<file path="config.mk">
export PLATFORM = ihp-sg13g2
export DESIGN_NAME = hbridge_guard
export DESIGN_NICKNAME = d
export VERILOG_FILES = /design/src/rtl/hbridge_guard.sv
export SDC_FILE = /design/constraint.sdc
export NUM_CORES = 1
export LEC_CHECK = 0
export BUFFER_PORTS_ARGS = -buffer_cell sg13g2_buf_2
export CAP_MARGIN = 25
export CORE_MARGIN = 24
export CORE_UTILIZATION = 35
export CTS_CLUSTER_SIZE = 5
export DETAILED_ROUTE_END_ITERATION = 6
export PLACE_DENSITY = 0.63
export SYNTH_ARGS = -nofsm -noshare
export SYNTH_HDL_FRONTEND = slang
export SYNTH_SLANG_ARGS = --single-unit
</file>
<file path="constraint.sdc">
create_clock -name clk -period 3 [get_ports clk]
set_input_delay 0 -clock clk [delete_from_list [all_inputs] [get_ports clk]]
set_output_delay 0 -clock clk [all_outputs]
set_load 0.02 [all_outputs]
</file>
<file path="src/rtl/hbridge_guard.sv">
// H-bridge drive guard: shoot-through-safe registered bridge drive with
// dead-time on reversal, overcurrent trip with timed retry, and latched fault.
//
// state     | meaning
// ----------+-------------------------------------------------------------
// S_IDLE    | bridge off, waiting for a legal nonzero request
// S_DRIVE   | bridge follows the request in the latched direction
// S_DEAD    | reversal dead-time, bridge off
// S_OC_WAIT | cool-down after an overcurrent trip, bridge off
// S_FAULT   | too many trips, bridge off until fault_clr
module hbridge_guard #(
    parameter int          DEADTIME_CYC = 1000,
    parameter logic [15:0] OC_THRESH    = 16'd800,
    parameter int          OC_SAMPLES   = 4,
    parameter int          RETRY_CYC    = 1000000,
    parameter int          MAX_RETRIES  = 3
) (
    input  logic        clk,
    input  logic        reset,
    input  logic [3:0]  in_req,
    input  logic [15:0] current,
    input  logic        current_valid,
    input  logic        fault_clr,
    output logic [3:0]  IN,
    output logic        fault,
    output logic        oc_active,
    output logic        illegal_req
);

    localparam int TMR_MAX = (DEADTIME_CYC > RETRY_CYC) ? DEADTIME_CYC : RETRY_CYC;
    localparam int TMR_W   = $clog2(TMR_MAX + 1);
    localparam int OC_W    = $clog2(OC_SAMPLES + 1);
    localparam int RT_W    = $clog2(MAX_RETRIES + 1);

    localparam logic [TMR_W-1:0] DEAD_LOAD  = TMR_W'(DEADTIME_CYC - 1);
    localparam logic [TMR_W-1:0] RETRY_LOAD = TMR_W'(RETRY_CYC - 1);
    localparam logic [OC_W-1:0]  OC_LAST    = OC_W'(OC_SAMPLES - 1);
    localparam logic [RT_W-1:0]  RT_MAX     = RT_W'(MAX_RETRIES);

    typedef enum logic [2:0] {
        S_IDLE,
        S_DRIVE,
        S_DEAD,
        S_OC_WAIT,
        S_FAULT
    } state_t;

    state_t           state, state_nxt;
    logic [3:0]       dir, dir_nxt;
    logic [3:0]       in_nxt;
    logic [TMR_W-1:0] tmr;
    logic [OC_W-1:0]  oc_cnt;
    logic [RT_W-1:0]  retry_cnt;
    logic [RT_W-1:0]  retry_inc;

    logic       req_legal;
    logic [3:0] req_eff;
    logic       oc_over;
    logic       oc_trip;

    assign req_legal = (in_req == 4'b0000) || (in_req == 4'b1001) || (in_req == 4'b0110);
    assign req_eff   = req_legal ? in_req : 4'b0000;
    assign oc_over   = current > OC_THRESH;
    // The sample that brings the run to OC_SAMPLES trips in the same cycle.
    assign oc_trip   = (state == S_DRIVE) && current_valid && oc_over && (oc_cnt == OC_LAST);
    assign retry_inc = retry_cnt + RT_W'(1);

    always_ff @(posedge clk or negedge reset) begin
        if (!reset) begin
            state       <= S_IDLE;
            dir         <= 4'b0000;
            IN          <= 4'b0000;
            illegal_req <= 1'b0;
            tmr         <= '0;
            oc_cnt      <= '0;
            retry_cnt   <= '0;
        end else begin
            state       <= state_nxt;
            dir         <= dir_nxt;
            IN          <= in_nxt;
            illegal_req <= ~req_legal;

            if (state != S_DEAD && state_nxt == S_DEAD)
                tmr <= DEAD_LOAD;
            else if (state != S_OC_WAIT && state_nxt == S_OC_WAIT)
                tmr <= RETRY_LOAD;
            else if ((state == S_DEAD || state == S_OC_WAIT) && tmr != '0)
                tmr <= tmr - TMR_W'(1);

            if (state != S_DRIVE || oc_trip)
                oc_cnt <= '0;
            else if (current_valid)
                oc_cnt <= oc_over ? oc_cnt + OC_W'(1) : '0;

            if (state == S_FAULT && fault_clr)
                retry_cnt <= '0;
            else if (oc_trip)
                retry_cnt <= retry_inc;
        end
    end

    always_comb begin
        state_nxt = state;
        dir_nxt   = dir;
        case (state)
            S_IDLE: begin
                if (req_eff != 4'b0000) begin
                    dir_nxt   = req_eff;
                    state_nxt = S_DRIVE;
                end
            end
            S_DRIVE: begin
                // A trip outranks a simultaneous reversal.
                if (oc_trip)
                    state_nxt = (retry_inc == RT_MAX) ? S_FAULT : S_OC_WAIT;
                else if (req_eff != 4'b0000 && req_eff != dir) begin
                    dir_nxt   = req_eff;
                    state_nxt = S_DEAD;
                end
            end
            S_DEAD: begin
                if (req_eff != 4'b0000)
                    dir_nxt = req_eff;
                if (tmr == '0)
                    state_nxt = S_DRIVE;
            end
            S_OC_WAIT: begin
                if (tmr == '0)
                    state_nxt = S_IDLE;
            end
            S_FAULT: begin
                if (fault_clr)
                    state_nxt = S_IDLE;
            end
            default: state_nxt = S_IDLE;
        endcase
    end

    always_comb begin
        in_nxt    = 4'b0000;
        fault     = (state == S_FAULT);
        oc_active = (state == S_OC_WAIT);
        // req_eff only ever holds 0000/1001/0110, so IN cannot short a leg.
        if (state_nxt == S_DRIVE && req_eff == dir_nxt)
            in_nxt = req_eff;
    end

endmodule

</file>
======== Word-level counts from Yosys, hierarchy flattened ========
Index checks and enable logic that the tools add are counted.
word-level totals
  output and inout port bits .............. 7
  flip-flop bits (word level) ............. 37
  bits of input ports ..................... 24
  logic and storage cells ................. 72
operators by class
  $add $sub $neg .......................... 3
  bitwise operators ....................... 1
  $lt $le $gt $ge ......................... 1
  reductions and logical operators ........ 22
  equality and inequality tests ........... 16
  mux-type cells .......................... 22
operators with widths
  cell                   count
  $mux 20                3
  $mux 3                 10
  $logic_not 20->1       1
  $mux 4                 5
  $reduce_bool 20->1     1
  $sub 20x1->20 const B  1
  $gt 16x10->1 const B   1
  $eq 3x2->1 const B     5
  $pmux 3 s5             1
  $logic_and 1x1->1      9
  $pmux 4 s2             1
  $eq 3x1->1 const B     2
  $ne 3x2->1 const B     2
  $eq 4x3->1 const B     1
  $eq 4x4->1             1
  $eq 4x4->1 const B     1
  $logic_not 4->1        1
  $logic_or 1x1->1       4
  $mux 2                 2
  $ne 4x4->1             1
  $reduce_bool 2->1      2
  $reduce_bool 4->1      1
  $add 3x1->3 const B    1
  $eq 3x3->1 const B     1
  7 further kinds        7

======== Depth between registers and ports, before layout ========
Gate-level depths: netlist of run 1.
  word-level depth ........................ 13
  gate-level depth with buffers ........... 10
  gate-level depth less buffers ........... 8

======== Worst setup path before layout of run 1 ========
No wires, ideal clock.
  path kind ............................... reg-to-reg
  from .................................... reg tmr[10]
  to ...................................... reg tmr[6]
  library setup time ...................... 0.119 ns
  clock period less this slack ............ 1.251 ns
  arrival ................................. 1.132 ns
  path buffers ............................ 0
  path slack .............................. 1.749 ns
  data required time ...................... 2.881 ns
  cell stages (with the launch flop) ...... 7
  cells stage by stage .................... dfrbpq_1 nor4_2 nand4_1 o21ai_1 nor3_1 xor2_1 a21o_1
between the ends
  cells in the longest elaborated chain, start to end .. 7
  elaborated cells between the ends (all ways) .. 13
  classes of those cells .................. 2 x eq/ne; 5 x mux; 6 x reduce/logical
RTL lines
  what                              line      RTL
  start, declared                   51        logic [TMR_W-1:0] tmr;
  start signal, assigned            88        tmr <= tmr - TMR_W'(1);
  $logic_not 20->1                  124, 128
  $mux 3, on equally long branches  128, 124
  $pmux 3 s5                        105       case (state)
  $eq 3x2->1                        85        else if (state != S_OC_WAIT && state_nxt == S_OC_WAIT)
  $logic_and 1x1->1                 85
  $mux 20                           85
  $mux 20                           83        if (state != S_DEAD && state_nxt == S_DEAD)
Parallel ways exist; a longest one is shown, timed or not.
A chain may end at the register's enable or synchronous reset.

======== Final worst setup path of run 1 ========
  from .................................... reg oc_cnt[0]
  to ...................................... reg tmr[16]
between the ends
  cells in the longest elaborated chain, start to end .. 8
  elaborated cells between the ends (all ways) .. 11
  classes of those cells .................. 3 x eq/ne; 4 x mux; 4 x reduce/logical
RTL lines
  what                    line  RTL
  start, declared         52    logic [OC_W-1:0] oc_cnt;
  start signal, assigned  93    oc_cnt <= oc_over ? oc_cnt + OC_W'(1) : '0;
  $eq 3x2->1 *            65    assign oc_trip = (state == S_DRIVE) && current_valid && oc_over && (oc_cnt == OC_LAST);
  $logic_and 1x1->1 *     65
  $mux 3 *                114   if (oc_trip)
  $pmux 3 s5 *            105
  via state_nxt[1]        48    state_t state, state_nxt;
  $eq 3x2->1              85
  $logic_and 1x1->1       85
  $mux 20                 85
  $mux 20                 83
Mark *: on every way through the listed nets, which the timed path passes. The rest lies on a longest branch.

==> results of run 1 <==
-- per-stage QoR --
step	instance area, µm²	power, mW	instances	setup WS, ns	hold slack [ns]
2_1_floorplan	3540	1.21	212	1.75	0.0712
3_3_place_gp	3810	1.30	245	1.50	0.151
3_5_place_dp	3810	1.31	245	1.50	0.151
4_1_cts	4050	1.53	264	1.53	0.00263
5_1_grt	4050	1.61	264	1.42	0.0109
6_report	4050	1.52	264	1.53	0.0162
-- worst max-delay path, cell delays in order (launching register included) --
cell and delay, ns:
sg13g2_dfrbpq_1 0.23, sg13g2_and2_1 0.12, sg13g2_and2_1 0.10, sg13g2_o21ai_1 0.18, sg13g2_and4_1 0.23, sg13g2_nor3_2 0.20
sg13g2_inv_2 0.08, sg13g2_and3_1 0.09, sg13g2_o21ai_1 0.10
-- final timing paths --
path | from | endpoint | slack [ns] | cells after the start
setup / recovery | oc_cnt[0]$_DFFE_PN0P_ | tmr[16]$_DFFE_PN0P_ | 1.53 | 8
hold / removal | in_req[1] | illegal_req$_DFF_PN0_ | 0.02 | 3
setup reg to reg | oc_cnt[0]$_DFFE_PN0P_ | tmr[16]$_DFFE_PN0P_ | 1.53 | 8
hold reg to reg | oc_cnt[2]$_DFFE_PN0P_ | oc_cnt[2]$_DFFE_PN0P_ | 0.28 | 1
max in group asynchronous | reset | tmr[2]$_DFFE_PN0P_ | 1.93 | 5
min in group asynchronous | reset | retry_cnt[1]$_DFFE_PN0P_ | 0.35 | 2
-- layer usage --
metal | track usage | vias to the layer above | routed length, µm
Metal3 | 0.0634 | 22 | 2570
Metal2 | 0.109 | 692 | 3510
Metal5 | 0 | - | 0
Metal4 | 0 | 0 | 74
Metal1 | - | 872 | -
-- cell families after synthesis --
| kind of cell | after synthesis | share of synthesized area |
|---|---|---|
| buf+inv | 19 | 0.0390 |
| xor+xnor | 14 | 0.0574 |
| flops | 35 | 0.484 |
| compound gates | 46 | 0.133 |
| simple gates | 98 | 0.287 |
-- cell usage after synthesis (2+ instances only) --
cell type	count	area share
sg13g2_nor4_2	7	0.043
sg13g2_nor3_1	14	0.036
sg13g2_or2_1	3	0.0077
sg13g2_xnor2_1	12	0.049
sg13g2_nand4_1	3	0.0092
sg13g2_a21o_1	6	0.022
sg13g2_and2_1	8	0.021
sg13g2_or4_1	3	0.012
sg13g2_and3_1	3	0.011
sg13g2_buf_1	3	0.0062
sg13g2_nand3_1	5	0.013
sg13g2_a22oi_1	2	0.0061
sg13g2_nor2_1	15	0.031
sg13g2_xor2_1	2	0.0082
sg13g2_a21oi_1	17	0.044
sg13g2_a221oi_1	2	0.0082
sg13g2_nor3_2	2	0.0092
sg13g2_dfrbpq_1	35	0.48
sg13g2_nand2b_1	7	0.018
sg13g2_inv_1	13	0.020
sg13g2_o21ai_1	16	0.041
sg13g2_nand3b_1	3	0.011
sg13g2_or3_1	3	0.011
sg13g2_and4_1	2	0.0082
sg13g2_nor2b_1	5	0.013
sg13g2_a21oi_2	3	0.012
sg13g2_nand2_1	12	0.025
-- power by group through the flow --
stage	clock [mW]	combinational, mW	sequential (mW)
floorplan	0	0.254	0.952
CTS	0.229	0.331	0.972
detailed placement	0	0.327	0.978
finish	0.223	0.329	0.970
global placement	0	0.320	0.976
global route	0.252	0.368	0.995
-- state kept, by name, summed over array words and instances (netlist names) --
name / cells
dir: 4
illegal_req: 1
oc_cnt: 3
tmr: 20
state: 3
IN: 2
retry_cnt: 2
-- cell type report --
| class | instances | area share |
|---|---|---|
| sequential | 35 | 0.423 |
| multi-input combinational | 158 | 0.417 |
| inverter | 14 | 0.0193 |
| clock inverter | 5 | 0.00672 |
| timing repair buffer | 43 | 0.102 |
| clock buffer | 9 | 0.0323 |
==> reports/qor.csv, run 1 <==
metric,value,unit
post-route setup TNS,0,ns
worst hold-check path type,in2reg,
"Area growth, synth to finish",14.4,%
full die area,0.0221,mm²
fill cell instance count of the final layout,590,
f_max,680,MHz
CP Class,reg2reg,
most frequently used flop master after synthesis,sg13g2_dfrbpq_1,
num ports,31,
Final #Nets,285,
count of warnings emitted by yosys,1,
portion of total power attributed to the clock network,0.146,
Final Max Slew Viols,0,
Routed Antenna Nets,0,
Slew headroom,0.862,
clock transition at the register clock pins on the worst setup and hold paths after CTS,0.04,ns
Iter 0 DRT Violations,90,
cell internal power dissipation,1.14,mW
Setup Viol. Count Final,0,
run status,"complete, no violations",
latest clock arrival within the worst-skew pair,0.22,ns
Cells after Synth,212,
transition time at the pin with the least slew margin,0.346,ns
count of cells resized by post-cts repair,0,
detailed-route wire length,6.15,mm
final core area utilization,0.427,
Setup Buffers After CTS,0,
Worst Path Arrival,1.56,ns
Starting Density,0.373,
cell area after technology mapping,0.00354,mm²
switching power of the nets,0.384,mW
final RePlAce weighted congestion,0.483,
number of global-route vias before repair,1715,
maximum vdd ir drop,3.86,mV
core area,0.00948,mm²
die outline width,149,µm
Vert. Die Dim,149,µm
combinational cell fraction of total power,0.216,
hold violation total from the final report,0,
H-tree depth,3,
cell leakage power,355,nW
share of cells above drive strength 1,0.205,
"most common cell after layout, fill and taps aside",sg13g2_dfrbpq_1,
kind of capture point of the worst setup path,flip-flop,
initial antenna violation count,0,
placed wire-length estimate after detailed placement,5.00,mm
library cells used by synthesis,33,
Port Buf Inserts,30,
TritonCTS sink count,35,
switching power share of the total,0.252,
proportion of power drawn by flip-flops and latches,0.637,
number of buffers on the longest clock path,2,
max-fanout violation count,0,
multi-input logic area,0.00169,mm²
floorplan row count,25,
sequential-to-total area share from yosys stat,0.484,
Via density,6.01,
number of iterations in the first detailed-routing pass,4,
Mean Syn Cell Area,16.7,µm²
TritonCTS clock tree,built,
global-route wire length before repair,10.3,mm
RSZ-0062 raised after global routing,no,
"top library cells by usage in the layout, fill and taps aside","35 x sg13g2_dfrbpq_1, 30 x sg13g2_buf_2, 18 x sg13g2_inv_1",
peak fanout along the critical path,8,
GR Util All Layers,0.0418,
part of the cycle the worst path needs,0.490,
Critical Path Start Type,flip-flop,
number of buffers inserted for hold repair after clock tree synthesis,5,
total number of tap cells,0,
Crit path required time,3.09,ns
min Tclk post-route,1.47,ns
post-DR wirelength/cell,23.3,µm
number of CTS-inserted buffers,9,
master cell of the clock root buffer,sg13g2_buf_4,
drc violations,0,
number of diodes added for antenna fixing,0,
PD cells,376,mW/mm²
pin count of the biggest net entering global routing,9,
total number of vias,1586,
reported max-cap violation count,0,
sequential cell area,0.00171,mm²
final setup skew,0.00462,ns
Post-Synthesis Net Count,236,
number of synthesized register bits,35,
remaining global-route overflow,0,
(Power assumes the default switching activity.)
==> run 2: changes to the inputs <==
- PLACE_DENSITY: 0.63 -> 0.65
- clock period: 3 -> 1.24 ns (I/O delays scaled with it)
==> reports/qor.csv, run 2 (synthesis results as in run 1) <==
metric,value,unit,change
GR Layer Usage Metal4,0,,unchanged
maximum vdd ir drop,6.55,mV,+70%
Starting Density,0.373,,unchanged
Port Buf Inserts,30,,unchanged
final core area utilization,0.480,,+0.0528
Routed Antenna Nets,0,,unchanged
num ports,31,,unchanged
remaining global-route overflow,0,,unchanged
number of buffers on the longest clock path,2,,unchanged
part of the cycle the worst path needs,1.02,,
Post-Place Cell Area,0.00418,mm²,+9.7%
number of global-route vias before repair,1878,,+9.5%
final RePlAce weighted congestion,0.493,,+2.1%
TritonCTS sink count,35,,unchanged
Critical Path Start Type,input pin,,
post-placement setup slack,-0.0406,ns,-1.54 ns
"top library cells by usage in the layout, fill and taps aside","55 x sg13g2_buf_1, 40 x sg13g2_buf_2, 33 x sg13g2_dfrbpq_1",,
transition time at the pin with the least slew margin,0.254,ns,-0.0918 ns
"most common cell after layout, fill and taps aside",sg13g2_buf_1,,
post-DR wirelength/cell,21.0,µm,-9.7%
Final Max Slew Viols,0,,unchanged
total number of vias,1760,,+11%
drc violations,0,,unchanged
number of diodes added for antenna fixing,0,,unchanged
share of cells above drive strength 1,0.223,,+0.0184
Worst Path Arrival,1.36,ns,-0.20 ns
worst hold-check path type,in2reg,,
latest clock arrival within the worst-skew pair,0.22,ns,about the same
full die area,0.0221,mm²,unchanged
Iter 0 DRT Violations,85,,-5.6%
f_max,791,MHz,
maximum single-stage delay on the critical path,0.35,ns,+0.12 ns
Final #Nets,344,,+21%
total chip power,3.97,mW,+160%
"Cell Chain, Critical Path",dlygate4sd3_1 -> buf_2 -> nand2_1 -> nor3_2 -> a21o_1 -> and4_1 -> nor3_2 -> buf_2 -> a22oi_1 -> nand3_1,,
fill cell instance count of the final layout,567,,-3.9%
violations in the final reports,negative setup slack,,
dominant delay contributor by cell family on the critical path,simple AND/OR/NAND/NOR gates,,
min Tclk post-route,1.26,ns,
H-tree depth,3,,unchanged
Top reg by flops,tmr,,
routing usage on Metal3,0.0650,,+0.00161
PD cells,872,mW/mm²,+130%
number of flip-flops under the largest register name,20,,unchanged
hold violation total from the final report,0,,unchanged
most used routing layer in global routing,Metal2,,
detailed-route wire length,6.79,mm,+10%
peak fanout along the critical path,5,,-3
number of CTS-inserted buffers,9,,unchanged
"Area growth, synth to finish",28.5,%,
final setup skew,0.00589,ns,+0.00127 ns
Setup Viol. Count Final,6,,+6
clock transition at the register clock pins on the worst setup and hold paths after CTS,0.04,ns,about the same
post-route setup TNS,-0.0595,ns,-0.0595 ns
master cell of the clock root buffer,sg13g2_buf_4,,
post-route setup slack,-0.0238,ns,-1.55 ns
count of non-filler cells in the finished layout,323,,+22%
global-route wire length before repair,10.9,mm,+6.0%
max-fanout violation count,0,,unchanged
kind of capture point of the worst setup path,flip-flop,,
Metal2 capacity usage during global routing,0.118,,+0.00857
CP Class,in2reg,,
total number of tap cells,0,,unchanged
die outline width,149,µm,unchanged
core area,0.00948,mm²,unchanged
run status,finished with violations,,
number of iterations in the first detailed-routing pass,4,,unchanged
pin count of the biggest net entering global routing,9,,unchanged
placed wire-length estimate after detailed placement,5.22,mm,+4.4%
cell type of the slowest stage on the worst timing path,sg13g2_dlygate4sd3_1,,
Vert. Die Dim,149,µm,unchanged
RSZ-0062 raised after global routing,yes,,
largest registers,"tmr: 20 flops, dir: 4 flops",,
GR Util All Layers,0.0441,,+0.00233
buffers plus inverters on the worst setup path,3,,+2
smallest hold slack,0.0178,ns,+0.00156 ns
reported max-cap violation count,0,,unchanged
Slew headroom,0.899,,+0.0366
Post-Place Cells,295,,+20%
cell leakage power,330,nW,-7.0%
Crit path required time,1.34,ns,-1.75 ns
final design instance area without fill,0.00455,mm²,+12%
Via density,5.45,,-9.3%
floorplan row count,25,,unchanged
TritonCTS clock tree,built,,
initial antenna violation count,0,,unchanged
[run 2: layout make-up]
class                      count  area [µm²]  area share
sequential                    35        1720       0.378
multi-input combinational    158        1710       0.376
timing repair buffer         102         884       0.194
clock buffer                   9         131      0.0287
inverter                      14        78.0      0.0171
clock inverter                 5        27.2     0.00598
[run 2: tightest hold or removal path, cell delays in order]
cell and delay [ns]:
sg13g2_buf_2 0.07, sg13g2_xnor2_1 0.07, sg13g2_a21oi_1 0.06
[run 2: what timing repair did]
action | in CTS | in global routing
resized for setup | 4 | 9
setup endpoints to repair | 11 | 25
pin swaps | 10 | 5
setup buffers | 4 | 4
hold buffers | 6 | 0
endpoints found under the hold margin | 5 | 0
[run 2: final timing paths]
check	start	to	slack, ns	depth (start not counted)
worst max-delay path	in_req[3]	tmr[3]$_DFFE_PN0P_	-0.02	10
worst min-delay path	in_req[1]	illegal_req$_DFF_PN0_	0.02	3
worst max register to register	tmr[16]$_DFFE_PN0P_	tmr[16]$_DFFE_PN0P_	-0.01	8
worst min register to register	oc_cnt[2]$_DFFE_PN0P_	oc_cnt[2]$_DFFE_PN0P_	0.28	1
max in group asynchronous	reset	tmr[1]$_DFFE_PN0P_	0.90	2
min in group asynchronous	reset	tmr[11]$_DFFE_PN0P_	0.04	1
[run 2: layer usage]
metal	routed length, µm	vias up
Metal1	-	990
Metal2	4070	747
Metal5	0	-
Metal3	2620	23
Metal4	107	0
[run 2: power breakdown]
group	switching, mW	internal, mW	total, mW
clock network	0.259	0.278	0.537
logic	0.615	0.578	1.19
registers	0.147	2.09	2.24
